[config.mk]
export PLATFORM = asap7
export DESIGN_NAME = ex_hazard_ctrl
export DESIGN_NICKNAME = d
export VERILOG_FILES = /design/src/rtl/ex_hazard_ctrl.sv
export SDC_FILE = /design/constraint.sdc
export NUM_CORES = 1
export LEC_CHECK = 0
export BUFFER_PORTS_ARGS = -buffer_cell BUFx2_ASAP7_75t_R
export CAP_MARGIN = 25
export CORE_UTILIZATION = 40
export CORNER = TC
export CTS_CLUSTER_SIZE = 8
export DETAILED_ROUTE_END_ITERATION = 10
export PLACE_DENSITY_LB_ADDON = 0.08
export RECOVER_POWER = 100
export SLEW_MARGIN = 20
export SYNTH_ARGS = -nofsm -noshare
export SYNTH_HDL_FRONTEND = slang
export SYNTH_SLANG_ARGS = --single-unit
[constraint.sdc]
# times in ps, capacitances in fF
create_clock -name clock -period 320 [get_ports clock]
set_input_delay 80 -clock clock [delete_from_list [all_inputs] [get_ports clock]]
set_output_delay 80 -clock clock [all_outputs]
set_load 2 [all_outputs]
[src/rtl/ex_hazard_ctrl.sv]
// Hazard/forwarding controller for the 16-bit pipelined EX stage: operand forwarding,
// load-use stall sequencing and taken-branch flush. Define EX_HAZARD_PERF_EN to add stall/flush counters.
module ex_hazard_ctrl #(
    parameter int REG_BITS     = 3,
    parameter int LOAD_LATENCY = 1
) (
    input  logic                clock,
    input  logic                reset_n,
    input  logic [REG_BITS-1:0] id_rs,
    input  logic [REG_BITS-1:0] id_rt,
    input  logic                id_uses_rs,
    input  logic                id_uses_rt,
    input  logic [REG_BITS-1:0] ex_rs,
    input  logic [REG_BITS-1:0] ex_rt,
    input  logic [REG_BITS-1:0] ex_rd,
    input  logic                ex_memread,
    input  logic [REG_BITS-1:0] mem_rd,
    input  logic                mem_regwrite,
    input  logic [REG_BITS-1:0] wb_rd,
    input  logic                wb_regwrite,
    input  logic                branch_taken,
    output logic [1:0]          forward_a,
    output logic [1:0]          forward_b,
    output logic                pc_write,
    output logic                ifid_write,
    output logic                idex_bubble,
    output logic                flush_ifid,
    output logic                flush_idex,
    output logic                flush_exmem,
    output logic                stalled
`ifdef EX_HAZARD_PERF_EN
    ,
    output logic [15:0]         stall_cycles,
    output logic [15:0]         flush_events
`endif
);

    typedef enum logic {RUN = 1'b0, STALL = 1'b1} state_t;

    // The first stall cycle is spent in RUN, so the counter covers the remaining ones minus one.
    localparam logic [2:0] STALL_LOAD = (LOAD_LATENCY > 1) ? 3'(LOAD_LATENCY - 2) : 3'd0;

    state_t     stateReg;
    logic [2:0] cntReg;
    logic       loadUse;

    logic [1:0][REG_BITS-1:0] exSrc;
    logic [1:0][1:0]          fwdSel;

    assign exSrc[0] = ex_rs;
    assign exSrc[1] = ex_rt;

    // MEM result is younger than WB, so it wins; r0 is hard-wired zero and never forwarded.
    genvar gi;
    generate
        for (gi = 0; gi < 2; gi++) begin : g_fwd
            assign fwdSel[gi] =
                (!reset_n)                                                        ? 2'b00 :
                (mem_regwrite && (mem_rd != '0) && (mem_rd == exSrc[gi]))         ? 2'b10 :
                (wb_regwrite  && (wb_rd  != '0) && (wb_rd  == exSrc[gi]))         ? 2'b01 :
                                                                                    2'b00;
        end
    endgenerate

    assign forward_a = fwdSel[0];
    assign forward_b = fwdSel[1];

    assign loadUse = ex_memread && (ex_rd != '0) &&
                     ((id_uses_rs && (ex_rd == id_rs)) || (id_uses_rt && (ex_rd == id_rt)));

    always_comb begin
        pc_write    = 1'b1;
        ifid_write  = 1'b1;
        idex_bubble = 1'b0;
        flush_ifid  = 1'b0;
        flush_idex  = 1'b0;
        flush_exmem = 1'b0;
        if (reset_n) begin
            if (branch_taken) begin
                flush_ifid  = 1'b1;
                flush_idex  = 1'b1;
                flush_exmem = 1'b1;
            end else if ((stateReg == STALL) || loadUse) begin
                pc_write    = 1'b0;
                ifid_write  = 1'b0;
                idex_bubble = 1'b1;
            end
        end
    end

    assign stalled = (stateReg == STALL);

    // Once stalling, the hazard is not re-checked: the load has moved on and only the count matters.
    always_ff @(posedge clock or negedge reset_n) begin
        if (!reset_n) begin
            stateReg <= RUN;
            cntReg   <= 3'd0;
        end else if (branch_taken) begin
            stateReg <= RUN;
            cntReg   <= 3'd0;
        end else begin
            case (stateReg)
                RUN: begin
                    if (loadUse && (LOAD_LATENCY > 1)) begin
                        stateReg <= STALL;
                        cntReg   <= STALL_LOAD;
                    end
                end
                STALL: begin
                    if (cntReg == 3'd0) begin
                        stateReg <= RUN;
                    end else begin
                        cntReg <= cntReg - 3'd1;
                    end
                end
                default: begin
                    stateReg <= RUN;
                    cntReg   <= 3'd0;
                end
            endcase
        end
    end

`ifdef EX_HAZARD_PERF_EN
    always_ff @(posedge clock or negedge reset_n) begin
        if (!reset_n) begin
            stall_cycles <= 16'h0000;
            flush_events <= 16'h0000;
        end else begin
            if (!pc_write && (stall_cycles != 16'hFFFF)) begin
                stall_cycles <= stall_cycles + 16'h0001;
            end
            if (branch_taken && (flush_events != 16'hFFFF)) begin
                flush_events <= flush_events + 16'h0001;
            end
        end
    end
`endif

endmodule

Word-level counts from Yosys, hierarchy flattened

Index checks and enable logic that the tools add are counted.

Equal/unequal tests: 7
$add $sub $neg: 1
Mux-type cells: 20
Reduce and logical (&&, ||, !) cells: 18

Operator list:

| cell                                                                | count |
|---|---|
| 3-bit == test                                                       | 6 |
| 1-bit two-way mux                                                   | 13 |
| 1-bit logical AND                                                   | 10 |
| 3-bit two-way mux                                                   | 3 |
| 3-bit nonzero test                                                  | 3 |
| 2-bit two-way mux                                                   | 4 |
| 3-bit logical NOT                                                   | 1 |
| 3-bit by 1-bit subtractor with 3-bit output (second input constant) | 1 |
| 1-bit logical OR                                                    | 2 |
| 2-bit != test (second input constant)                               | 1 |
| 2-bit AND reduction                                                 | 1 |
| 2-bit nonzero test                                                  | 1 |

Word-level logic and storage cells: 48
Flip-flop bits (word level): 4
Input bits: 29
Output and inout port bits: 11

Logic depth before layout (Yosys ltp)

Gate-level depths: netlist of run 1.

Word-level depth: 8
Gate-level depth with buffers: 5
Mapped depth without buffers: 4

Worst setup path after synthesis of run 1

OpenSTA, ideal clock, no wires.

Path type: input to output
Start point: input port id_rs[2]
End point: output port pc_write
Stages: 5
Arrival time: 206.7 ps
Buffers on the path: 1
Path slack: 33.3 ps
Cells stage by stage: XNOR2x2 AND4x1 OA211x2 OAI21x1 BUFx2

Cells in the longest elaborated chain, start to end: 8

Ends and longest elaborated chain:

| item                           | RTL line | source |
|---|---|---|
| from (decl)                    | 9        | `input logic [REG_BITS-1:0] id_rs,` |
| 3-bit == test                  | 69       | `((id_uses_rs && (ex_rd == id_rs)) \|\| (id_uses_rt && (ex_rd == id_rt)));` |
| 1-bit logical AND              | 69       |  |
| 1-bit logical OR               | 69       |  |
| 1-bit logical AND              | 68       | `assign loadUse = ex_memread && (ex_rd != '0) &&` |
| 1-bit logical OR               | 83       | `end else if ((stateReg == STALL) \|\| loadUse) begin` |
| 1-bit two-way mux (3 in a row) | --       |  |
| to (decl)                      | 24       | `output logic pc_write,` |

No other way between the ends.

Worst setup path after layout of run 1

Start point: input port mem_rd[1]
End point: output port forward_a[0]

Cells in the longest elaborated chain, start to end: 5

Ends and longest elaborated chain:

| item                  | RTL line | source |
|---|---|---|
| from (decl)           | 17       | `input logic [REG_BITS-1:0] mem_rd,` |
| 3-bit nonzero test    | 59       | `(mem_regwrite && (mem_rd != '0) && (mem_rd == exSrc[gi])) ? 2'b10 :` |
| 1-bit logical AND     | 59       |  |
| 1-bit logical AND (*) | 59       |  |
| 2-bit two-way mux (*) | 59       |  |
| 2-bit two-way mux (*) | 58       | `(!reset_n) ? 2'b00 :` |
| to (decl)             | 22       | `output logic [1:0] forward_a,` |

Mark *: on every way between the ends. The rest lies on a longest branch, timed or not.

==> flow_summary_export.csv, run 1 <==
group,metric,value,unit
cells_and_area,antennaDiodeCount,0,
sta,period_minus_slack,312.5,ps
sta,period_share,97.67,%
worst_setup_path,timing.critical_path.buf_inv,3,
clocking,cts_buffers,3,
clocking,clock_sinks,4,
sta,max_clock_freq,3200,MHz
run,maxCapViolCount,0,
detailed_routing,vias,720,
cells_and_area,fin_area,12.23,sq um
worst_setup_path,startpoint_type,"input port",
detailed_routing,drt_iter0_drc,4,
clocking,htreeDepth,1,
place,hpwl,164.9,um
sta,finalSetupViolCount,0,
global_routing,gr-usage-all-layers,5.770,%
synthesis,avgSynthCellArea,0.1292,sq um
clocking,root_buffer,"BUFx2",
die,dieArea,42.85,sq um
detailed_routing,first_pass_iters,2,
worst_setup_path,cp.required,240,ps
sta,hold_viol,0,
clocking,clkTransAtPathRegs,10,ps
sta,drv_slew,0,
clocking,cts_setup_buffers,0,
global_routing,grt_pass1_wl,305,um
place,place_area,12.04,sq um
global_routing,grt_max_degree,9,
synthesis,ys_warn_count,1,
synthesis,synth_top_area_share,32.98,%
sta,fin_skew,1.726,ps
pwr,p_per_area,4011,nW/um^2
worst_setup_path,critical_path_class,"in2out",
synthesis,ys_top_cells_by_count,"XNOR2x2, OR3x1, AND3x1, INVx1",
synthesis,synth_most_common_cell,"XNOR2x2",
clocking,cts_tree,"built",
synthesis,ys_seq_area_share,18.34,%
detailed_routing,drt_wl_total,176,um
worst_setup_path,r2r_cells,4,
die,die_w,6.546,um
die,core-area,19.36,sq um
worst_setup_path,crit_slowest_cell,"AND5x1",
sta,rsz0062_at_grt,"no",
die,pin_count,40,
worst_setup_path,worstPathArrival,233,ps
clocking,cts_buffer_depth,2,
detailed_routing,post_drt_via_cell_ratio,5.180,
synthesis,netlist_top_cells_area,"XNOR2x2, DFFASRHQNx1, AND5x2, OR3x1, AND3x1",
worst_setup_path,end_kind,"output port",
die,die_h,6.546,um
pwr,ir_drop,2.172,mV
worst_setup_path,crit_path_max_incr_delay,44,ps
synthesis,synth_ff_type,"DFFASRHQNx1",
synthesis,synth_cell_type_count,20,
sta,tns,0,ps
sta,tightest_slew,54.44,ps
place,place.gp.congestion,0.4827,
sta,slew-limit-headroom,82.99,%
worst_setup_path,r2r-start,"stalled",
detailed_routing,drc,0,
cells_and_area,drive_gt1_share,65.42,%
synthesis,synthArstFlopShare,100.0,%
global_routing,grt_pass1_vias,792,
clocking,post_cts_resize_count,0,
die,start_util,42.70,%
worst_setup_path,critical_path.cell_chain,"BUFx2 > XNOR2x2 > AND5x1 > INVx1 > AND5x2 > BUFx2",
sta,fin_ws,7.453,ps
run_status,outcome,"complete, no violations",
worst_setup_path,path_delay_family,"simple AND/OR/NAND/NOR gates",
worst_setup_path,critPathLaunch,"mem_rd[1]",
synthesis,syn_area,8.267,sq um
synthesis,synth_cells,64,
clocking,cts_hold_buffers,0,
synthesis,synth_area_leader_cell,"XNOR2x2",
synthesis,synth_seq_cells,4,
worst_setup_path,path_depth,6,
cells_and_area,syn2layout_area_growth,47.97,%
place,port_buffers,39,
detailed_routing,ant_nets,0,
cells_and_area,fin_nets,138,
worst_hold_path,hold_class,"in2async",
place,place_ws,7.444,ps
pwr,power.leakage,9.542,nW
worst_setup_path,cp_max_fo,4,
worst_setup_path,crit_top_cell,"BUFx2",
detailed_routing,routedWlPerCell,1.266,um
clocking,clk_latency,35,ps
global_routing,grt_overflow,0,
die,std_cell_rows,16,
==> flip-flops by register name, indices dropped and copies added, names as in the netlist <==
| register | count |
|---|---|
| cntReg | 3 |
| stalled | 1 |
==> metal layers <==
layer	part of all wire [%]	routed length, um	vias to the layer above	GRT usage, %
M5	12	21	0	4.508
M7	0	0	-	0
M1	-	-	297	-
M4	13	22	29	3.900
M3	42	74	52	10.33
M2	34	59	342	10.00
M6	0	0	0	0
==> where the power goes <==
group | switching (mW) | internal [mW]
sequential | 0.0000000000000000297 | 0.00799
combinational | 0.00978 | 0.0159
clock | 0.00598 | 0.00942
==> layout make-up <==
| cell class | count | area [sq um] |
|---|---|---|
| well taps | 32 | 0.9331 |
| multi-input cells | 50 | 6.211 |
| flip-flops and latches | 4 | 1.516 |
| inverters | 6 | 0.2624 |
| tie cells | 4 | 0.1750 |
| fillers | 127 | 7.130 |
| repair buffers | 40 | 2.916 |
| clock buffers | 3 | 0.2187 |
==> layout by cell type (no fill, tap or decap) <==
| cell | n |
|---|---|
| AND2x2 | 4 |
| AND3x1 | 5 |
| AND4x1 | 2 |
| AND5x1 | 1 |
| AND5x2 | 2 |
| AO21x1 | 3 |
| AOI21x1 | 2 |
| BUFx2 | 43 |
| DFFASRHQNx1 | 4 |
| INVx1 | 6 |
| NAND2x1 | 2 |
| NOR2x1 | 1 |
| OA211x2 | 1 |
| OA21x2 | 1 |
| OAI21x1 | 1 |
| OR2x2 | 2 |
| OR3x1 | 6 |
| TIEHIx1 | 4 |
| XNOR2x2 | 17 |
==> stage by stage <==
step	util [%]	hold slack (ps)	cells	power, mW
6_report	63.18	58.42	139	0.04906
5_1_grt	63.18	59.71	139	0.05111
4_1_cts	63.33	54.49	139	0.04958
3_5_place_dp	62.20	71.17	136	0.03409
3_3_place_gp	62.20	70.80	136	0.03385
2_1_floorplan	-	58.84	67	0.02329
==> kinds of logic (layout without fill, tap and decap cells) <==
group | after synthesis | after routing | synth area share [%]
compound gates | 8 | 8 | 10.05
xor+xnor | 17 | 17 | 32.98
buf+inv | 9 | 49 | 5.996
flops | 4 | 4 | 18.34
other cells | 1 | 4 | 0.5291
simple gates | 25 | 25 | 32.10
==> path summary, 6_finish.rpt <==
| kind | end | slack (ps) |
|---|---|---|
| setup / recovery | forward_a[0] | 7 |
| hold / removal | stalled | 58 |
| setup reg to reg | cntReg[1] | 145 |
| hold reg to reg | stalled | 67 |
| max in group asynchronous | cntReg[0] | 246 |
| min in group clock | cntReg[1] | 65 |
Note: power is estimated with default switching activity, not from simulation.
==> run 2: changes to the inputs <==
CORE_MARGIN = 2.5   (was unset)
==> run 2 against run 1 <==
Final cell count is the same; largest power group unchanged; count of clock-buffer cells in the layout did not move; critical endpoint unchanged; core utilization did not move; highest routed layer unchanged; routed wire length increased by 30%.
==> flow_summary_export.csv, run 2 (synthesis gave the netlist of run 1 again) <==
group,metric,value,unit
global_routing,gr-usage-all-layers,3.040,%
pwr,p_seq_share,16.4,%
place,place.gp.congestion,0.4652,
worst_setup_path,crit_top_cell,"BUFx2",
worst_setup_path,crit_slowest_cell,"AND5x1",
global_routing,grt_pass1_vias,724,
clocking,post_cts_resize_count,0,
place,hpwl,216.2,um
detailed_routing,drc,0,
worst_hold_path,hold_class,"in2async",
sta,drv_slew,0,
detailed_routing,drt_iter0_drc,4,
worst_setup_path,critPathLaunch,"mem_rd[1]",
sta,period_share,97.93,%
worst_setup_path,critPathCapture,"forward_a[0]",
clocking,clkTransAtPathRegs,10,ps
worst_setup_path,r2r_setup_slack,144,ps
detailed_routing,post_drt_via_cell_ratio,5.022,
place,place_area,12.04,sq um
clocking,root_buffer,"BUFx2",
cells_and_area,fin_area,12.23,sq um
worst_setup_path,critical_path_class,"in2out",
worst_setup_path,cp.required,240,ps
worst_setup_path,path_delay_family,"simple AND/OR/NAND/NOR gates",
cells_and_area,largest-register,"cntReg",
worst_setup_path,r2r_cells,4,
die,core-area,19.36,sq um
worst_setup_path,cp_max_fo,4,
pwr,p_clk_share,31.1,%
worst_setup_path,startpoint_type,"input port",
detailed_routing,first_pass_iters,2,
clocking,cts_hold_buffers,0,
die,dieArea,91.13,sq um
sta,fin_skew,1.363,ps
worst_setup_path,timing.critical_path.buf_inv,3,
global_routing,grt_overflow,0,
sta,period_minus_slack,313.4,ps
cells_and_area,syn2layout_area_growth,47.97,%
die,pin_count,40,
die,start_util,42.70,%
clocking,clk_latency,34,ps
cells_and_area,fin_nets,138,
pwr,internal_power,0.03330,mW
run_status,outcome,"complete, no violations",
pwr,switching_power,0.01559,mW
sta,tightest_slew,54.64,ps
worst_setup_path,critical_path.cell_chain,"BUFx2 > XNOR2x2 > AND5x1 > INVx1 > AND5x2 > BUFx2",
worst_setup_path,worst_r2r_endpoint,"cntReg[1]",
die,std_cell_rows,16,
pwr,ir_drop,1.389,mV
worst_setup_path,path_depth,6,
clocking,cts_setup_buffers,0,
detailed_routing,routedWlPerCell,1.647,um
cells_and_area,final_common_cell,"BUFx2",
sta,finalSetupViolCount,0,
sta,hold_viol,0,
detailed_routing,drt_wl_total,229,um
clocking,cts_buffer_depth,2,
detailed_routing,ant_nets,0,
clocking,clock_sinks,4,
cells_and_area,antennaDiodeCount,0,
place,place_ws,6.814,ps
clocking,cts_tree,"built",
sta,slew-limit-headroom,82.93,%
cells_and_area,largest_reg_flops,3,
detailed_routing,vias,698,
clocking,cts_buffers,3,
cells_and_area,mostFrequentLayoutCells,"BUFx2, XNOR2x2, OR3x1, INVx1, AND3x1",
worst_setup_path,worstPathArrival,233,ps
pwr,p_per_area,3997,nW/um^2
pwr,pwr-share-comb,52.6,%
pwr,power.leakage,9.542,nW
run,maxCapViolCount,0,
global_routing,grt_max_degree,9,
sta,max_clock_freq,3191,MHz
die,die_w,9.546,um
cells_and_area,drive_gt1_share,65.42,%
clocking,htreeDepth,1,
worst_setup_path,r2r-start,"stalled",
global_routing,grt_pass1_wl,340,um
worst_setup_path,crit_path_max_incr_delay,44,ps
sta,rsz0062_at_grt,"no",
worst_setup_path,end_kind,"output port",
die,die_h,9.546,um
place,port_buffers,39,
sta,tns,0,ps
sta,fin_ws,6.626,ps
pwr,sw_frac_of_total,31.88,%
## run 2: power groups by stage
stage	sequential (mW)	clock, mW	combinational, mW
CTS	0.00799	0.0154	0.0260
floorplan	0.00813	0	0.0152
global placement	0.00813	0	0.0258
global route	0.00799	0.0159	0.0268
detailed placement	0.00813	0	0.0260
finish	0.00800	0.0152	0.0257
## run 2: worst min-delay path by stage
stage | end | slack [ps] | from | cells past startpoint
after floorplan | cntReg[0] | 59 | reset_n | 0
after global placement | stalled | 71 | stalled | 2
after detailed placement | stalled | 72 | stalled | 2
after CTS | cntReg[1] | 55 | reset_n | 2
after global routing | cntReg[1] | 61 | reset_n | 2
final | cntReg[1] | 59 | reset_n | 2
## run 2: stage by stage
| step | hold WS [ps] | std cells | utilization (%) | total power, mW |
|---|---|---|---|---|
| 5_1_grt | 61.12 | 139 | 63.18 | 0.05075 |
| 6_report | 59.46 | 139 | 63.18 | 0.04890 |
| 3_3_place_gp | 70.87 | 136 | 62.20 | 0.03393 |
| 3_5_place_dp | 72.16 | 136 | 62.20 | 0.03414 |
| 2_1_floorplan | 58.84 | 67 | - | 0.02329 |
| 4_1_cts | 55.11 | 139 | 63.33 | 0.04948 |
## run 2: worst reg2reg max path, stage delays in order (launching register included)
cell	delay, ps
DFFASRHQNx1	60
INVx1	34
NAND2x1	18
OR3x1	33
AOI21x1	12
## run 2: routing by layer
layer | wire, um | global-route usage [%] | up-vias
M7 | 0 | 0 | -
M6 | 0 | 0 | 0
M5 | 36 | 3.258 | 0
M4 | 47 | 3.403 | 21
M3 | 77 | 4.302 | 50
M2 | 68 | 4.636 | 330
M1 | - | - | 297
## run 2: final cells by class
| class | instances | area (sq um) |
|---|---|---|
| fill | 116 | 7.130 |
| multi-input combinational | 50 | 6.211 |
| timing repair buffer | 40 | 2.916 |
| sequential | 4 | 1.516 |
| tap | 32 | 0.9331 |
| inverter | 6 | 0.2624 |
| clock buffer | 3 | 0.2187 |
| tie | 4 | 0.1750 |
==> run 3: changes to the inputs <==
clock period = 331 ps   (was 320 ps; I/O delays follow)
==> run 3 against run 2 <==
Sequential power is 3.4% lower; core utilization is 0.38 points lower; clock power is 5% lower; clock skew hardly changed; sequential share of layout area is 0.074 points higher; critical endpoint unchanged.
==> flow_summary_export.csv, run 3 (synthesis gave the netlist of run 1 again) <==
group,metric,value,unit
run_status,outcome,"complete, no violations",
place,place.gp.congestion,0.4655,
cells_and_area,largest-register,"cntReg",
sta,hold_viol,0,
clocking,cts_hold_buffers,0,
sta,drv_slew,0,
run,maxCapViolCount,0,
clocking,clk_latency,34,ps
die,start_util,42.70,%
clocking,post_cts_resize_count,0,
cells_and_area,mostFrequentLayoutCells,"BUFx2, XNOR2x2, OR3x1, INVx1, AND3x1",
cells_and_area,antennaDiodeCount,0,
pwr,p_clk_share,30.9,%
sta,fin_skew,1.391,ps
detailed_routing,drt_wl_total,225,um
detailed_routing,ant_nets,0,
sta,period_minus_slack,317.6,ps
pwr,sw_frac_of_total,31.64,%
cells_and_area,final_common_cell,"BUFx2",
die,die_h,9.546,um
clocking,cts_setup_buffers,0,
clocking,cts_buffer_depth,2,
sta,slew-limit-headroom,82.64,%
cells_and_area,fin_nets,137,
global_routing,grt_max_degree,10,
sta,tns,0,ps
worst_setup_path,startpoint_type,"input port",
place,place_inst,135,
clocking,root_buffer,"BUFx2",
die,core-area,19.36,sq um
worst_hold_path,hold_class,"in2async",
worst_setup_path,cp.required,248,ps
worst_setup_path,crit_path_max_incr_delay,43,ps
pwr,switching_power,0.01483,mW
pwr,ir_drop,1.635,mV
sta,tightest_slew,55.54,ps
sta,max_clock_freq,3149,MHz
worst_setup_path,end_kind,"output port",
worst_setup_path,crit_slowest_cell,"AND5x1",
detailed_routing,drc,0,
pwr,internal_power,0.03204,mW
die,die_w,9.546,um
detailed_routing,post_drt_via_cell_ratio,4.978,
worst_setup_path,critical_path.cell_chain,"BUFx2 > XNOR2x2 > AND5x1 > INVx1 > AND5x2 > BUFx2",
worst_setup_path,worstPathArrival,235,ps
pwr,power.leakage,9.474,nW
detailed_routing,drt_iter0_drc,6,
detailed_routing,vias,687,
pwr,p_per_area,3855,nW/um^2
clocking,cts_buffers,3,
sta,finalSetupViolCount,0,
sta,period_share,95.95,%
place,hpwl,215.3,um
clocking,htreeDepth,1,
global_routing,grt_overflow,0,
global_routing,grt_pass1_vias,715,
cells_and_area,drive_gt1_share,65.09,%
clocking,clock_sinks,4,
global_routing,grt_pass1_wl,341,um
worst_setup_path,cp_max_fo,4,
clocking,cts_tree,"built",
detailed_routing,routedWlPerCell,1.630,um
worst_setup_path,crit_top_cell,"BUFx2",
pwr,p_seq_share,16.5,%
place,port_buffers,39,
pwr,pwr-share-comb,52.6,%
sta,rsz0062_at_grt,"no",
detailed_routing,first_pass_iters,2,
die,pin_count,40,
cells_and_area,largest_reg_flops,3,
global_routing,gr-usage-all-layers,3.025,%
die,dieArea,91.13,sq um
cells_and_area,syn2layout_area_growth,47.09,%
worst_setup_path,critical_path_class,"in2out",
die,std_cell_rows,16,
clocking,clkTransAtPathRegs,10,ps
cells_and_area,layout.cells.non_filler,138,
-- run 3: worst paths after layout --
path | startpoint | endpoint | slack, ps | depth (start not counted)
min in group clock | stalled | stalled | 67 | 2
max reg2reg | stalled | cntReg[1] | 153 | 4
max in group asynchronous | reset_n | stalled | 272 | 1
max | mem_rd[1] | forward_a[0] | 13 | 6
min | reset_n | cntReg[1] | 46 | 1
min reg2reg | stalled | stalled | 67 | 2
-- run 3: metrics by stage --
step	instance area (sq um)	worst slack (ps)	total power, mW	hold WS [ps]	util, %
floorplan	8.398	38.80	0.02252	61.59	-
global placement	11.96	13.79	0.03253	70.88	61.75
CTS	12.17	12.52	0.04736	46.35	62.88
global route	12.16	8.004	0.04894	47.22	62.80
finish	12.16	13.40	0.04688	46.27	62.80
detailed placement	11.96	12.52	0.03276	71.52	61.75
-- run 3: worst max-delay path: cells and delay by family --
family,cells,cell delay (ps)
xor+xnor,1,30
simple gates,2,68
buf+inv,3,53
-- run 3: final cells by class --
type,count,area [sq um]
clock buffers,3,0.2187
repair buffers,39,2.843
inverters,6,0.2624
well taps,32,0.9331
tie cells,4,0.1750
multi-input cells,50,6.211
flip-flops and latches,4,1.516
fillers,114,7.203
-- run 3: routing by layer --
layer / GRT usage, % / wire, um
M6: 0 / 0
M7: 0 / 0
M4: 3.085 / 41
M5: 2.570 / 28
M3: 5.087 / 84
M2: 4.522 / 70
-- run 3: power by group through the flow --
stage               combinational, mW  clock (mW)  sequential, mW
floorplan                      0.0147           0         0.00786
global placement               0.0247           0         0.00786
detailed placement             0.0249           0         0.00786
CTS                            0.0249      0.0147         0.00773
global route                   0.0258      0.0154         0.00772
finish                         0.0246      0.0145         0.00773
